File: src/rtl/kernel_ascii_rx.sv
// Receives a kernel as ASCII decimal numbers from a UART byte stream. Each number is
// range-checked as it arrives and committed into a shadow buffer that is published atomically.
module kernel_ascii_rx #(
  parameter int unsigned N_VALUES       = 9,
  parameter int unsigned TIMEOUT_CYCLES = 100_000_000
) (
  input  logic         clk,
  input  logic         rst,
  input  logic         start,
  input  logic         rx_valid,
  input  logic [7:0]   rx_data,
  output logic [199:0] kernel_flat,
  output logic         busy,
  output logic         done,
  output logic         error,
  output logic [1:0]   err_code,
  output logic [4:0]   value_count
);

  localparam int unsigned MAX_VALUES = 25;
  localparam int unsigned KW         = 8 * MAX_VALUES;
  localparam int unsigned ACC_W      = 12;
  localparam int unsigned TMO_W      = (TIMEOUT_CYCLES < 2) ? 1 : $clog2(TIMEOUT_CYCLES + 1);

  localparam logic [1:0] ERR_NONE    = 2'd0;
  localparam logic [1:0] ERR_ILLEGAL = 2'd1;
  localparam logic [1:0] ERR_OVF     = 2'd2;
  localparam logic [1:0] ERR_TMO     = 2'd3;

  typedef enum logic [1:0] {S_IDLE, S_SEP, S_NUM, S_FAIL} state_e;

  state_e            state_q, state_d;
  logic [ACC_W-1:0]  acc_q, acc_d;
  logic [KW-1:0]     shadow_q, shadow_d;
  logic [KW-1:0]     kernel_q, kernel_d;
  logic [4:0]        value_count_q, value_count_d;
  logic [TMO_W-1:0]  tmo_q, tmo_d;
  logic              busy_q, busy_d;
  logic              done_q, done_d;
  logic              error_q, error_d;
  logic [1:0]        err_code_q, err_code_d;

  logic              is_digit, is_sep, capturing, byte_fire;
  logic              last_entry, tmo_hit, commit, fail_ev;
  logic [ACC_W-1:0]  acc_calc;
  logic [1:0]        fail_code;

  // Byte classification and event decode shared by the next-state and output logic.
  always_comb begin
    is_digit   = (rx_data >= 8'h30) && (rx_data <= 8'h39);
    is_sep     = (rx_data == 8'h20) || (rx_data == 8'h2C) || (rx_data == 8'h09) ||
                 (rx_data == 8'h0D) || (rx_data == 8'h0A);
    capturing  = (state_q == S_SEP) || (state_q == S_NUM);
    byte_fire  = capturing && rx_valid && !start;
    acc_calc   = acc_q * ACC_W'(10) + ACC_W'(rx_data[3:0]);
    last_entry = (32'(value_count_q) == (N_VALUES - 32'd1));
    tmo_hit    = (TIMEOUT_CYCLES != 0) && capturing && !rx_valid && !start &&
                 ((32'(tmo_q) + 32'd1) >= TIMEOUT_CYCLES);
    commit     = byte_fire && is_sep && (state_q == S_NUM);
    fail_code  = ERR_NONE;
    if (byte_fire) begin
      if (is_digit) begin
        if (acc_calc > ACC_W'(255)) fail_code = ERR_OVF;
      end else if (!is_sep) begin
        fail_code = ERR_ILLEGAL;
      end
    end else if (tmo_hit) begin
      fail_code = ERR_TMO;
    end
    fail_ev = (fail_code != ERR_NONE);
  end

  always_ff @(posedge clk) begin
    if (rst) state_q <= S_IDLE;
    else     state_q <= state_d;
  end

  always_comb begin
    state_d = state_q;
    if (start)                      state_d = S_SEP;
    else if (fail_ev)               state_d = S_FAIL;
    else if (commit)                state_d = last_entry ? S_IDLE : S_SEP;
    else if (byte_fire && is_digit) state_d = S_NUM;
  end

  // Datapath and output register next-values.
  always_comb begin
    acc_d         = acc_q;
    shadow_d      = shadow_q;
    kernel_d      = kernel_q;
    value_count_d = value_count_q;
    tmo_d         = tmo_q;
    error_d       = error_q;
    err_code_d    = err_code_q;
    done_d        = 1'b0;
    busy_d        = (state_d == S_SEP) || (state_d == S_NUM);
    if (start) begin
      acc_d         = '0;
      shadow_d      = '0;
      value_count_d = '0;
      tmo_d         = '0;
      error_d       = 1'b0;
      err_code_d    = ERR_NONE;
    end else if (capturing) begin
      tmo_d = rx_valid ? '0 : tmo_q + TMO_W'(1);
      if (fail_ev) begin
        error_d    = 1'b1;
        err_code_d = fail_code;
      end else if (commit) begin
        for (int k = 0; k < MAX_VALUES; k++) begin
          if (5'(k) == value_count_q) shadow_d[8*k +: 8] = acc_q[7:0];
        end
        acc_d         = '0;
        value_count_d = value_count_q + 5'd1;
        if (last_entry) begin
          kernel_d = shadow_d;
          done_d   = 1'b1;
        end
      end else if (byte_fire && is_digit) begin
        acc_d = acc_calc;
      end
    end
  end

  always_ff @(posedge clk) begin
    if (rst) begin
      acc_q         <= '0;
      shadow_q      <= '0;
      kernel_q      <= '0;
      value_count_q <= '0;
      tmo_q         <= '0;
      busy_q        <= 1'b0;
      done_q        <= 1'b0;
      error_q       <= 1'b0;
      err_code_q    <= ERR_NONE;
    end else begin
      acc_q         <= acc_d;
      shadow_q      <= shadow_d;
      kernel_q      <= kernel_d;
      value_count_q <= value_count_d;
      tmo_q         <= tmo_d;
      busy_q        <= busy_d;
      done_q        <= done_d;
      error_q       <= error_d;
      err_code_q    <= err_code_d;
    end
  end

  assign kernel_flat = kernel_q;
  assign busy        = busy_q;
  assign done        = done_q;
  assign error       = error_q;
  assign err_code    = err_code_q;
  assign value_count = value_count_q;

endmodule
File: config.mk
export PLATFORM = ihp-sg13g2
export DESIGN_NAME = kernel_ascii_rx
export DESIGN_NICKNAME = d
export VERILOG_FILES = /design/src/rtl/kernel_ascii_rx.sv
export SDC_FILE = /design/constraint.sdc
export NUM_CORES = 1
export LEC_CHECK = 0
export BUFFER_PORTS_ARGS = -buffer_cell sg13g2_buf_2
export CORE_MARGIN = 22
export CORE_UTILIZATION = 50
export CTS_CLUSTER_SIZE = 8
export DETAILED_ROUTE_END_ITERATION = 8
export GPL_ROUTABILITY_DRIVEN = 0
export MAX_ROUTING_LAYER = Metal4
export PLACE_DENSITY_LB_ADDON = 0.3
export REMOVE_ABC_BUFFERS = 1
export SYNTH_ARGS = -nofsm -noshare
export SYNTH_HDL_FRONTEND = slang
export SYNTH_SLANG_ARGS = --single-unit
File: constraint.sdc
create_clock -name clk -period 3.8 [get_ports clk]
set_input_delay 0.95 -clock clk [delete_from_list [all_inputs] [get_ports clk]]
set_output_delay 0.95 -clock clk [all_outputs]
set_load 0.005 [all_outputs]
File: ihp-sg13g2_excerpts/config.mk
# Some lines of ihp-sg13g2/config.mk
# The design's config.mk overrides what is set with ?=.
export DONT_USE_CELLS += \
sg13g2_lgcp_1 \
sg13g2_sighold \
sg13g2_slgcp_1 \
sg13g2_dfrbp_2
export CORE_MARGIN ?= 17.5
export PLACE_DENSITY ?= 0.65
export MIN_ROUTING_LAYER    ?= Metal2
export MAX_ROUTING_LAYER    ?= Metal5
File: ihp-sg13g2_excerpts/tech.lef
# Some lines of ihp-sg13g2/lef/sg13g2_tech.lef
LAYER Metal2
  TYPE ROUTING ;
  DIRECTION VERTICAL ;
  PITCH 0.48 ;
  WIDTH 0.20 ;
END Metal2
LAYER Metal3
  TYPE ROUTING ;
  DIRECTION HORIZONTAL ;
  PITCH 0.42 ;
  WIDTH 0.20 ;
END Metal3
LAYER Metal4
  TYPE ROUTING ;
  DIRECTION VERTICAL ;
  PITCH 0.48 ;
  WIDTH 0.20 ;
END Metal4
LAYER Metal5
  TYPE ROUTING ;
  DIRECTION HORIZONTAL ;
  PITCH 0.42 ;
  WIDTH 0.20 ;
END Metal5
# Some lines of ihp-sg13g2/lef/sg13g2_stdcell.lef
SITE CoreSite
  CLASS CORE ;
  SIZE 0.48 BY 3.78 ;
END CoreSite
File: ihp-sg13g2_excerpts/setRC.tcl
# Some lines of ihp-sg13g2/setRC.tcl
# Resistance in kohm and capacitance in pF, per um of wire. Final timing uses extracted values instead.
set_layer_rc -layer Metal2 -resistance 2.53519E-03 -capacitance 1.69121E-04
set_layer_rc -layer Metal3 -resistance 1.54329E-03 -capacitance 1.82832E-04
set_layer_rc -layer Metal4 -resistance 6.31424E-04 -capacitance 1.66454E-04
set_layer_rc -layer Metal5 -resistance 6.84051E-04 -capacitance 8.57431E-05
set_wire_rc -signal -resistance 2.07259E-03 -capacitance 1.73072E-04
set_wire_rc -clock -resistance 2.48603E-03 -capacitance 1.44812E-04
File: ihp-sg13g2_excerpts/cells.lib
/* Parts of the Liberty data used for synthesis and timing (excerpt, values as in the source). It
   holds, for a selection of cell families, the type with the most instances after synthesis. Some
   cells of the worst setup path after synthesis are included. Delay tables are given for some arcs
   of that path. Where several tables fit an arc's edges, the slowest sets its delay; tables that
   set no delay on this path are left out. Further tables are examples, with their first few index
   points only. Everything else is left out. */
/* ihp-sg13g2/lib/sg13g2_stdcell_typ_1p20V_25C.lib */
library (sg13g2_stdcell_typ_1p20V_25C) {
  delay_model : table_lookup;
  capacitive_load_unit (1,pf);
  leakage_power_unit : "1pW";
  time_unit : "1ns";
  voltage_unit : "1V";
  nom_temperature : 25;
  nom_voltage : 1.2;
  operating_conditions (sg13g2_stdcell_typ_1p20V_25C) {
    process : 1;
    temperature : 25;
    voltage : 1.2;
  }
  lu_table_template (TIMING_DELAY_7x7ds1) {
    variable_1 : input_net_transition;
    variable_2 : total_output_net_capacitance;
  }
  power_lut_template (passive_POWER_7x1ds1) {
    variable_1 : input_transition_time;
  }
  cell (sg13g2_dfrbpq_1) {
    area : 48.9888;
    cell_leakage_power : 510.516;
    pin (Q) {
      direction : "output";
      function : "IQ";
    }
    pin (CLK) {
      direction : "input";
      capacitance : 0.00276968;
      rise_capacitance : 0.00296935;
      fall_capacitance : 0.00253673;
      internal_power () {
        rise_power (passive_POWER_7x1ds1) {
          index_1 ("0.0186, 0.0966, 0.174");
          values ( \
            "0.0110468, 0.0106605, 0.0106869" \
          );
        }
      }
    }
    pin (D) {
      direction : "input";
      capacitance : 0.00141962;
      rise_capacitance : 0.00140953;
      fall_capacitance : 0.00142972;
    }
    pin (RESET_B) {
      direction : "input";
      capacitance : 0.00508666;
      rise_capacitance : 0.00509659;
      fall_capacitance : 0.00507838;
    }
    ff (IQ,IQN) {
      clear : "RESET_B'";
      clocked_on : "CLK";
      next_state : "D";
    }
  }
  cell (sg13g2_nand2_1) {
    area : 7.2576;
    cell_leakage_power : 81.2456;
    pin (Y) {
      direction : "output";
      function : "!(A*B)";
    }
    pin (A) {
      direction : "input";
      capacitance : 0.00288593;
      rise_capacitance : 0.00292764;
      fall_capacitance : 0.00284422;
    }
    pin (B) {
      direction : "input";
      capacitance : 0.00297812;
      rise_capacitance : 0.00309603;
      fall_capacitance : 0.0028602;
    }
  }
  cell (sg13g2_nor2_1) {
    area : 7.2576;
    cell_leakage_power : 82.9235;
    pin (Y) {
      direction : "output";
      function : "!(A+B)";
    }
    pin (A) {
      direction : "input";
      capacitance : 0.00304068;
      rise_capacitance : 0.00301218;
      fall_capacitance : 0.00306918;
    }
    pin (B) {
      direction : "input";
      capacitance : 0.00291906;
      rise_capacitance : 0.00299277;
      fall_capacitance : 0.00284534;
    }
  }
  cell (sg13g2_o21ai_1) {
    area : 9.072;
    pin (Y) {
      direction : "output";
      function : "!((A1+A2)*B1)";
      timing () {
        related_pin : "B1";
        timing_sense : negative_unate;
        timing_type : combinational;
        when : "(!A1 * A2)";
        cell_rise (TIMING_DELAY_7x7ds1) {
          index_1 ("0.0186, 0.0966, 0.174, 0.3294, 0.6408, 1.263, 2.5074");
          index_2 ("0.001, 0.0234, 0.039, 0.0648, 0.108, 0.18, 0.3");
          values ( \
            "0.0262113, 0.103863, 0.156151, 0.242507, 0.386914, 0.627693, 1.0289", \
            "0.049992, 0.147256, 0.200681, 0.287231, 0.43188, 0.672791, 1.0747", \
            "0.0625123, 0.18345, 0.241251, 0.329751, 0.474512, 0.715363, 1.11694", \
            "0.0802571, 0.241576, 0.311932, 0.411152, 0.56194, 0.803997, 1.20556", \
            "0.103777, 0.328262, 0.421662, 0.547293, 0.722422, 0.979961, 1.38616", \
            "0.13537, 0.446501, 0.576663, 0.744918, 0.972709, 1.28196, 1.72688", \
            "0.176977, 0.604649, 0.788552, 1.02673, 1.33513, 1.7471, 2.29607" \
          );
        }
      }
    }
    pin (A1) {
      direction : "input";
      capacitance : 0.00337155;
      rise_capacitance : 0.00346418;
      fall_capacitance : 0.00327892;
    }
    pin (A2) {
      direction : "input";
      capacitance : 0.0033406;
      rise_capacitance : 0.00352754;
      fall_capacitance : 0.00315366;
    }
    pin (B1) {
      direction : "input";
      capacitance : 0.00320963;
      rise_capacitance : 0.00329962;
      fall_capacitance : 0.00311964;
    }
  }
  cell (sg13g2_or2_1) {
    area : 9.072;
    pin (X) {
      direction : "output";
      function : "(A+B)";
      timing () {
        related_pin : "B";
        timing_sense : positive_unate;
        timing_type : combinational;
        cell_rise (TIMING_DELAY_7x7ds1) {
          index_1 ("0.0186, 0.0966, 0.174, 0.3294, 0.6408, 1.263, 2.5074");
          index_2 ("0.001, 0.0234, 0.039, 0.0648, 0.108, 0.18, 0.3");
          values ( \
            "0.0521907, 0.117816, 0.161141, 0.232647, 0.352077, 0.551049, 0.882594", \
            "0.0863646, 0.152687, 0.196159, 0.267878, 0.387377, 0.586647, 0.917926", \
            "0.107793, 0.174958, 0.218268, 0.289655, 0.40913, 0.608383, 0.940146", \
            "0.137422, 0.208057, 0.251153, 0.322367, 0.44155, 0.640166, 0.97187", \
            "0.17784, 0.256269, 0.299015, 0.369789, 0.488455, 0.687615, 1.01918", \
            "0.228646, 0.320902, 0.363674, 0.434384, 0.553135, 0.751489, 1.08225", \
            "0.29044, 0.405485, 0.452266, 0.524548, 0.644337, 0.84397, 1.17449" \
          );
        }
      }
    }
    pin (A) {
      direction : "input";
      capacitance : 0.00246875;
      rise_capacitance : 0.0024593;
      fall_capacitance : 0.00247819;
    }
    pin (B) {
      direction : "input";
      capacitance : 0.00229712;
      rise_capacitance : 0.00234896;
      fall_capacitance : 0.00224527;
    }
  }
}
After elaboration in Yosys (flattened, before gate mapping)

Cells that the tools add are included.

$add $sub $neg: 4
Multiply operators: 1
Order comparisons: 4
Equal/unequal tests: 34
Multiplexer cells: 39
Bitwise logic cells: 4
Reductions and logical operators: 26

Operators by type and width:

| cell                                                                | count |
|---|---|
| 2-to-1 mux 8 bit                                                    | 25 |
| == test 5 bit, first input constant                                 | 9 |
| == test 4 x 5 -> 1 bit, first input constant                        | 8 |
| adder 27 x 1 -> 28 bit, second input constant                       | 1 |
| greater-or-equal comparator 28 x 27 -> 1 bit, second input constant | 1 |
| adder 27 x 1 -> 27 bit, second input constant                       | 1 |
| 2-to-1 mux 27 bit                                                   | 1 |
| == test 8 x 4 -> 1 bit, second input constant                       | 3 |
| 2-to-1 mux 12 bit                                                   | 2 |
| == test 3 x 5 -> 1 bit, first input constant                        | 4 |
| == test 8 x 6 -> 1 bit, second input constant                       | 2 |
| 2-to-1 mux 2 bit                                                    | 8 |
| adder 12 x 4 -> 12 bit                                              | 1 |
| greater-than comparator 12 x 8 -> 1 bit, second input constant      | 1 |
| multiplier 12 x 3 -> 11 bit, second input constant                  | 1 |
| == test 2 x 5 -> 1 bit, first input constant                        | 2 |
| logical AND 1 bit                                                   | 9 |
| greater-or-equal comparator 8 x 6 -> 1 bit, second input constant   | 1 |
| less-or-equal comparator 8 x 6 -> 1 bit, second input constant      | 1 |
| logical OR 1 bit                                                    | 6 |
| AND reduction 3 bit                                                 | 2 |
| adder 5 x 1 -> 5 bit, second input constant                         | 1 |
| == test 1 x 5 -> 1 bit, first input constant                        | 1 |
| == test 5 x 4 -> 1 bit, second input constant                       | 1 |
| 11 further kinds                                                    | 20 |

Register bits: 451
Input bits: 12
Word-level logic and storage cells: 122

Depth between registers and ports, before layout

Depth in word-level cells: 13
Depth in mapped cells: 15
Mapped depth without buffers: 9

Worst setup path after synthesis

Ideal clock, no wire load.

Path kind: in2reg
From: input port rx_data[1]
To: register acc_q[6]
Arrival time: 2.259 ns
Required time: 3.673 ns
Path slack: 1.414 ns
Cell stages on the path: 12
Buffers on the path: 4
Path through: buf_4 > nand3_1 > a221oi_1 > or2_1 > buf_2 > and4_1 > and3_1 > buf_4 > a22oi_1 > buf_4 > or4_1 > o21ai_1

Longest elaborated chain between the ends: 11

RTL lines:

| item                                                                            | RTL line | text |
|---|---|---|
| start: declaration                                                              | 11       | `input logic [7:0] rx_data,` |
| parallel branches: the longest is 11 deep, another holds adder 12 x 4 -> 12 bit | -        |  |
| end signal: assignment                                                          | 127      | `acc_q <= '0;` |
| end signal: assignment                                                          | 137      | `acc_q <= acc_d;` |
| end: declaration                                                                | 33       | `logic [ACC_W-1:0] acc_q, acc_d;` |

Several ways; the timed one is not identified. The select of a mux whose other input is x is not followed.
A chain may end at the register's enable or synchronous reset.

Worst setup path in the final report

From: input port rx_data[1]
To: register kernel_q[125] (netlist: kernel_flat[125])

Longest elaborated chain between the ends: 11

RTL lines:

| item                                                                            | RTL line | text |
|---|---|---|
| parallel branches: the longest is 10 deep, another holds adder 12 x 4 -> 12 bit | -        |  |
| AND reduction 5 bit (no line) (*)                                               | -        |  |
| end signal: assignment                                                          | 139      | `kernel_q <= kernel_d;` |
| end: declaration                                                                | 35       | `logic [KW-1:0] kernel_q, kernel_d;` |

Mark *: on every way between the ends.

Cells and area after synthesis, for the excerpt's cell types

Cells by type:

| library cell     | count | total area (sq um) |
|---|---|---|
| nand2_1          | 498   | 3614.3 |
| nor2_1           | 478   | 3469.1 |
| dfrbpq_1         | 442   | 21653.0 |
| o21ai_1          | 102   | 925.3 |
| or2_1            | 17    | 154.2 |
| other types (34) | 1122  | 11958.0 |
| all cells        | 2659  | 41774.1 |

Slew, load and delay along the worst setup path after synthesis

Ideal clock, no wire load.

Path kind: in2reg
Input arrival: 0.9500 ns

Arc by arc:

| library cell | arc     | edge in and out | input slew (ns) | output load (pF) | cell delay (ns) | arrival at the output (ns) |
|---|---|---|---|---|---|---|
| buf_4        | A -> X  | rise -> rise    | 0.0000          | 0.0296           | 0.0842          | 1.0342 |
| nand3_1      | C -> Y  | rise -> fall    | 0.0456          | 0.0029           | 0.0779          | 1.1121 |
| a221oi_1     | B1 -> Y | fall -> rise    | 0.0521          | 0.0090           | 0.1790          | 1.2911 |
| or2_1        | B -> X  | rise -> rise    | 0.1810          | 0.0027           | 0.1141          | 1.4053 |
| buf_2        | A -> X  | rise -> rise    | 0.0281          | 0.0166           | 0.0845          | 1.4898 |
| and4_1       | C -> X  | rise -> rise    | 0.0455          | 0.0080           | 0.1716          | 1.6614 |
| and3_1       | B -> X  | rise -> rise    | 0.0589          | 0.0039           | 0.1246          | 1.7861 |
| buf_4        | A -> X  | rise -> rise    | 0.0363          | 0.0091           | 0.0870          | 1.8730 |
| a22oi_1      | A1 -> Y | rise -> fall    | 0.0276          | 0.0036           | 0.0591          | 1.9321 |
| buf_4        | A -> X  | fall -> fall    | 0.0654          | 0.0143           | 0.0942          | 2.0263 |
| or4_1        | A -> X  | fall -> fall    | 0.0276          | 0.0031           | 0.1976          | 2.2239 |
| o21ai_1      | B1 -> Y | fall -> rise    | 0.0425          | 0.0014           | 0.0350          | 2.2589 |

Arrival time: 2.2589 ns
Required time: 3.6730 ns
Path slack: 1.4140 ns

==> impl_results.rst <==
.. list-table::
   :header-rows: 1

   * - Metric
     - Value
   * - DIE WIDTH
     - 333 microns
   * - Die ar.
     - 0.111 sq mm
   * - Run status
     - complete, no violations
   * - Rel. slew slack
     - 83.1%
   * - Seq. cell area
     - 0.0217 sq mm
   * - Via count normalized by instance count
     - 5.75
   * - Pre-Repair DR Iteration Count
     - 4
   * - Via count
     - 19200
   * - Non-filler instance count after layout
     - 3348
   * - Count of distinct cell types in the synthesized netlist
     - 39
   * - Number of CTS-inserted buffers
     - 65
   * - Utilization after layout
     - 59.2%
   * - Unrepaired setup endpoints after global routing
     - no
   * - Worst setup path category
     - in -> reg
   * - Worst clock skew on the final layout
     - 13.9 ps
   * - Setup crit start kind
     - input pin
   * - Depth of the CTS H-tree
     - 3
   * - TritonCTS clock tree
     - done
   * - Total I/O pin count
     - 222
   * - Number of warnings issued by yosys
     - 1
   * - Number of placement rows
     - 76
   * - Cell types with the highest counts after synthesis
     - 498 x sg13g2_nand2_1, 478 x sg13g2_nor2_1, 442 x sg13g2_dfrbpq_1, 239 x sg13g2_a21oi_1, 201 x sg13g2_nor3_1
   * - Number of antenna violations at the first check in global routing
     - 0
   * - Pwr Density
     - 210 mW/mm^2
   * - Antenna Cells
     - 0
   * - Number of hold violations in the final report
     - 0
   * - Post-cts repair resize count
     - 0
   * - Global-route wire length before repair
     - 136000 microns
   * - Total Wirelength
     - 87200 microns
   * - Pre-CTS setup slack
     - 697 ps
   * - Cells taking the most area after synthesis
     - sg13g2_dfrbpq_1 52%, sg13g2_nand2_1 8.7%, sg13g2_nor2_1 8.3%
   * - Vias in the first global route
     - 19700
   * - Net count reported at finish
     - 3361
   * - Port Buffer Count
     - 221
   * - Placeable core region
     - 0.0830 sq mm
   * - Endpoints failing setup
     - 0
   * - Fraction of the yosys area taken by sequential cells
     - 51.8%
   * - Minimum setup slack in the final design
     - 1000 ps
   * - Multi-input gate area in the final layout
     - 0.0172 sq mm
   * - Max Freq
     - 357 MHz
   * - Max-capacitance violation count
     - 0
   * - Layout area overhead
     - 17.7%
   * - Max-fanout violation count
     - 0
   * - Dominant cell by count in the synthesized netlist
     - sg13g2_nand2_1
   * - Placed Cells incl. Taps
     - 3282
   * - Number of instances in the synthesized netlist
     - 2659
   * - Post-CTS setup repair buffer count
     - 0
   * - Average footprint of a synthesized cell
     - 15.7 sq um
   * - HPWL reported at the end of detailed placement
     - 67700 microns
   * - VDD IR-drop max
     - 7660 uV
   * - Pin count of the biggest net entering global routing
     - 9
   * - Mapped Area
     - 0.0418 sq mm
   * - Static leakage
     - 2.35 uW
   * - Residual antenna-violating net count after detailed routing
     - 0
   * - Root buf cell
     - sg13g2_buf_16
   * - Clock network latency to the later pin of the worst-skew pair
     - 300 ps
   * - GR Util All Layers
     - 14.0%
   * - CTS clock-pin slew for the worst setup and hold paths
     - 20 ps
   * - DRC violation count after routing
     - 0
   * - Dominant synthesized flop cell
     - sg13g2_dfrbpq_1
   * - Inserted tap cell count
     - 0
   * - Pins over their slew limit
     - 0
   * - Slew at the pin closest to its max-slew limit
     - 425 ps
   * - Number of clock sinks
     - 442
   * - Fraction of final layout cells sized beyond drive strength 1
     - 9.20%
   * - Number of buffers on the longest clock path
     - 3
   * - Detailed router's first-iteration violation count
     - 920
   * - Most area-hungry cell type in the Yosys netlist
     - sg13g2_dfrbpq_1
   * - Vertical die dimension
     - 333 microns
   * - Fin crit share
     - 73.6%
   * - Global route total overflow
     - 0
   * - Hold buffers post-CTS
     - 0
   * - Portion of synthesized cell area occupied by the leading cell type
     - 51.8%
   * - Worst Setup End Kind
     - flip-flop
   * - Fill count
     - 4401
   * - Effective utilization at floorplan
     - 50.3%
   * - Worst-path fanout max
     - 8
   * - Design Power
     - 10300 uW
   * - Tmin final
     - 2800 ps
   * - Post-DR wirelength/cell
     - 26.0 microns
   * - Total of flip-flops plus latches after synthesis
     - 442
   * - Data arrival time of the critical path
     - 2950 ps
   * - Worst hold path class
     - reg -> reg
   * - Critical Path RT
     - 3950 ps
## through the flow
stage               TNS, ps  area [sq um]  hold WS [ps]
floorplan           -366430         42200           267
global placement          0         46200           285
detailed placement        0         46200           286
CTS                       0         49200           295
global route              0         49200           307
finish                    0         49200           296
## path summary, 6_finish.rpt
path | cells past startpoint | end | from | slack [ps]
worst min register to register | 2 | shadow_q[91]$_SDFFE_PP0P_ | shadow_q[91]$_SDFFE_PP0P_ | 300
worst max register to register | 11 | acc_q[2]$_SDFFE_PP0P_ | acc_q[5]$_SDFFE_PP0P_ | 1160
worst min-delay path | 2 | shadow_q[91]$_SDFFE_PP0P_ | shadow_q[91]$_SDFFE_PP0P_ | 300
worst max-delay path | 14 | kernel_flat[125]$_SDFFE_PP0P_ | rx_data[1] | 1000
## cell usage in the layout, fill, tap and decap left out, types with 16 or more instances in the layout
master and count:
sg13g2_and2_1 33, sg13g2_nor2_1 478, sg13g2_a22oi_1 18, sg13g2_xor2_1 16
sg13g2_a21oi_1 239, sg13g2_buf_1 260, sg13g2_dfrbpq_1 442, sg13g2_xnor2_1 17
sg13g2_buf_16 66, sg13g2_inv_1 17, sg13g2_tiehi 442, sg13g2_nand3_1 22
sg13g2_o21ai_1 102, sg13g2_nor3_1 201, sg13g2_or2_1 17, sg13g2_buf_2 227
sg13g2_mux2_1 145, sg13g2_nand2_1 498
## layer usage
| metal | track usage, % | routed length (microns) | share of wire, % |
|---|---|---|---|
| Metal5 | - | 0 | 0 |
| Metal3 | 16.3 | 39700 | 46 |
| Metal2 | 24.6 | 44600 | 51 |
| Metal4 | 0.295 | 2900 | 3.3 |
## flip-flops by register name, summed over array words and instances, names as in the netlist
| name | cells |
|---|---|
| err_code | 2 |
| value_count | 5 |
| error | 1 |
| kernel_flat | 200 |
| acc_q | 11 |
| state_q | 2 |
| busy | 1 |
| tmo_q | 27 |
| shadow_q | 192 |
| done | 1 |
## report_power, final
part           total, uW  switching, uW  internal, uW
combinational        153            127          25.9
clock               3880           1360          2520
sequential          6310           1.67          6310
## logic make-up (layout without fill, tap and decap cells)
| family | count (synthesis) | after routing | synth area share (%) |
|---|---|---|---|
| and+or+nand+nor | 1329 | 1329 | 25.1 |
| muxes | 145 | 145 | 6.30 |
| xor gates and xnor gates | 33 | 33 | 1.15 |
| buffers and inverters | 327 | 575 | 6.94 |
| DFF | 442 | 442 | 51.8 |
| AOI/OAI and AO/OA | 382 | 382 | 8.63 |
| other | 1 | 442 | 0.0174 |
## final cells by class
cell class	count	share of cell area, %
inverters	21	0.247
repair buffers	488	8.06
flip-flops and latches	442	44.1
multi-input cells	1889	35.0
tie cells	442	6.53
clock buffers	66	6.09
## critical path, cell delays in order
cell            delay, ps
sg13g2_buf_2           60
sg13g2_buf_1          160
sg13g2_inv_1           80
sg13g2_nor4_1         160
sg13g2_or4_1          130
sg13g2_and4_1         190
sg13g2_nand2_2        150
sg13g2_nor2_1         120
sg13g2_buf_4          150
sg13g2_buf_1          190
sg13g2_buf_1          210
sg13g2_buf_1          200
sg13g2_nor2_1          70
sg13g2_nor3_1         130
Power figures use the tool's default switching activity.
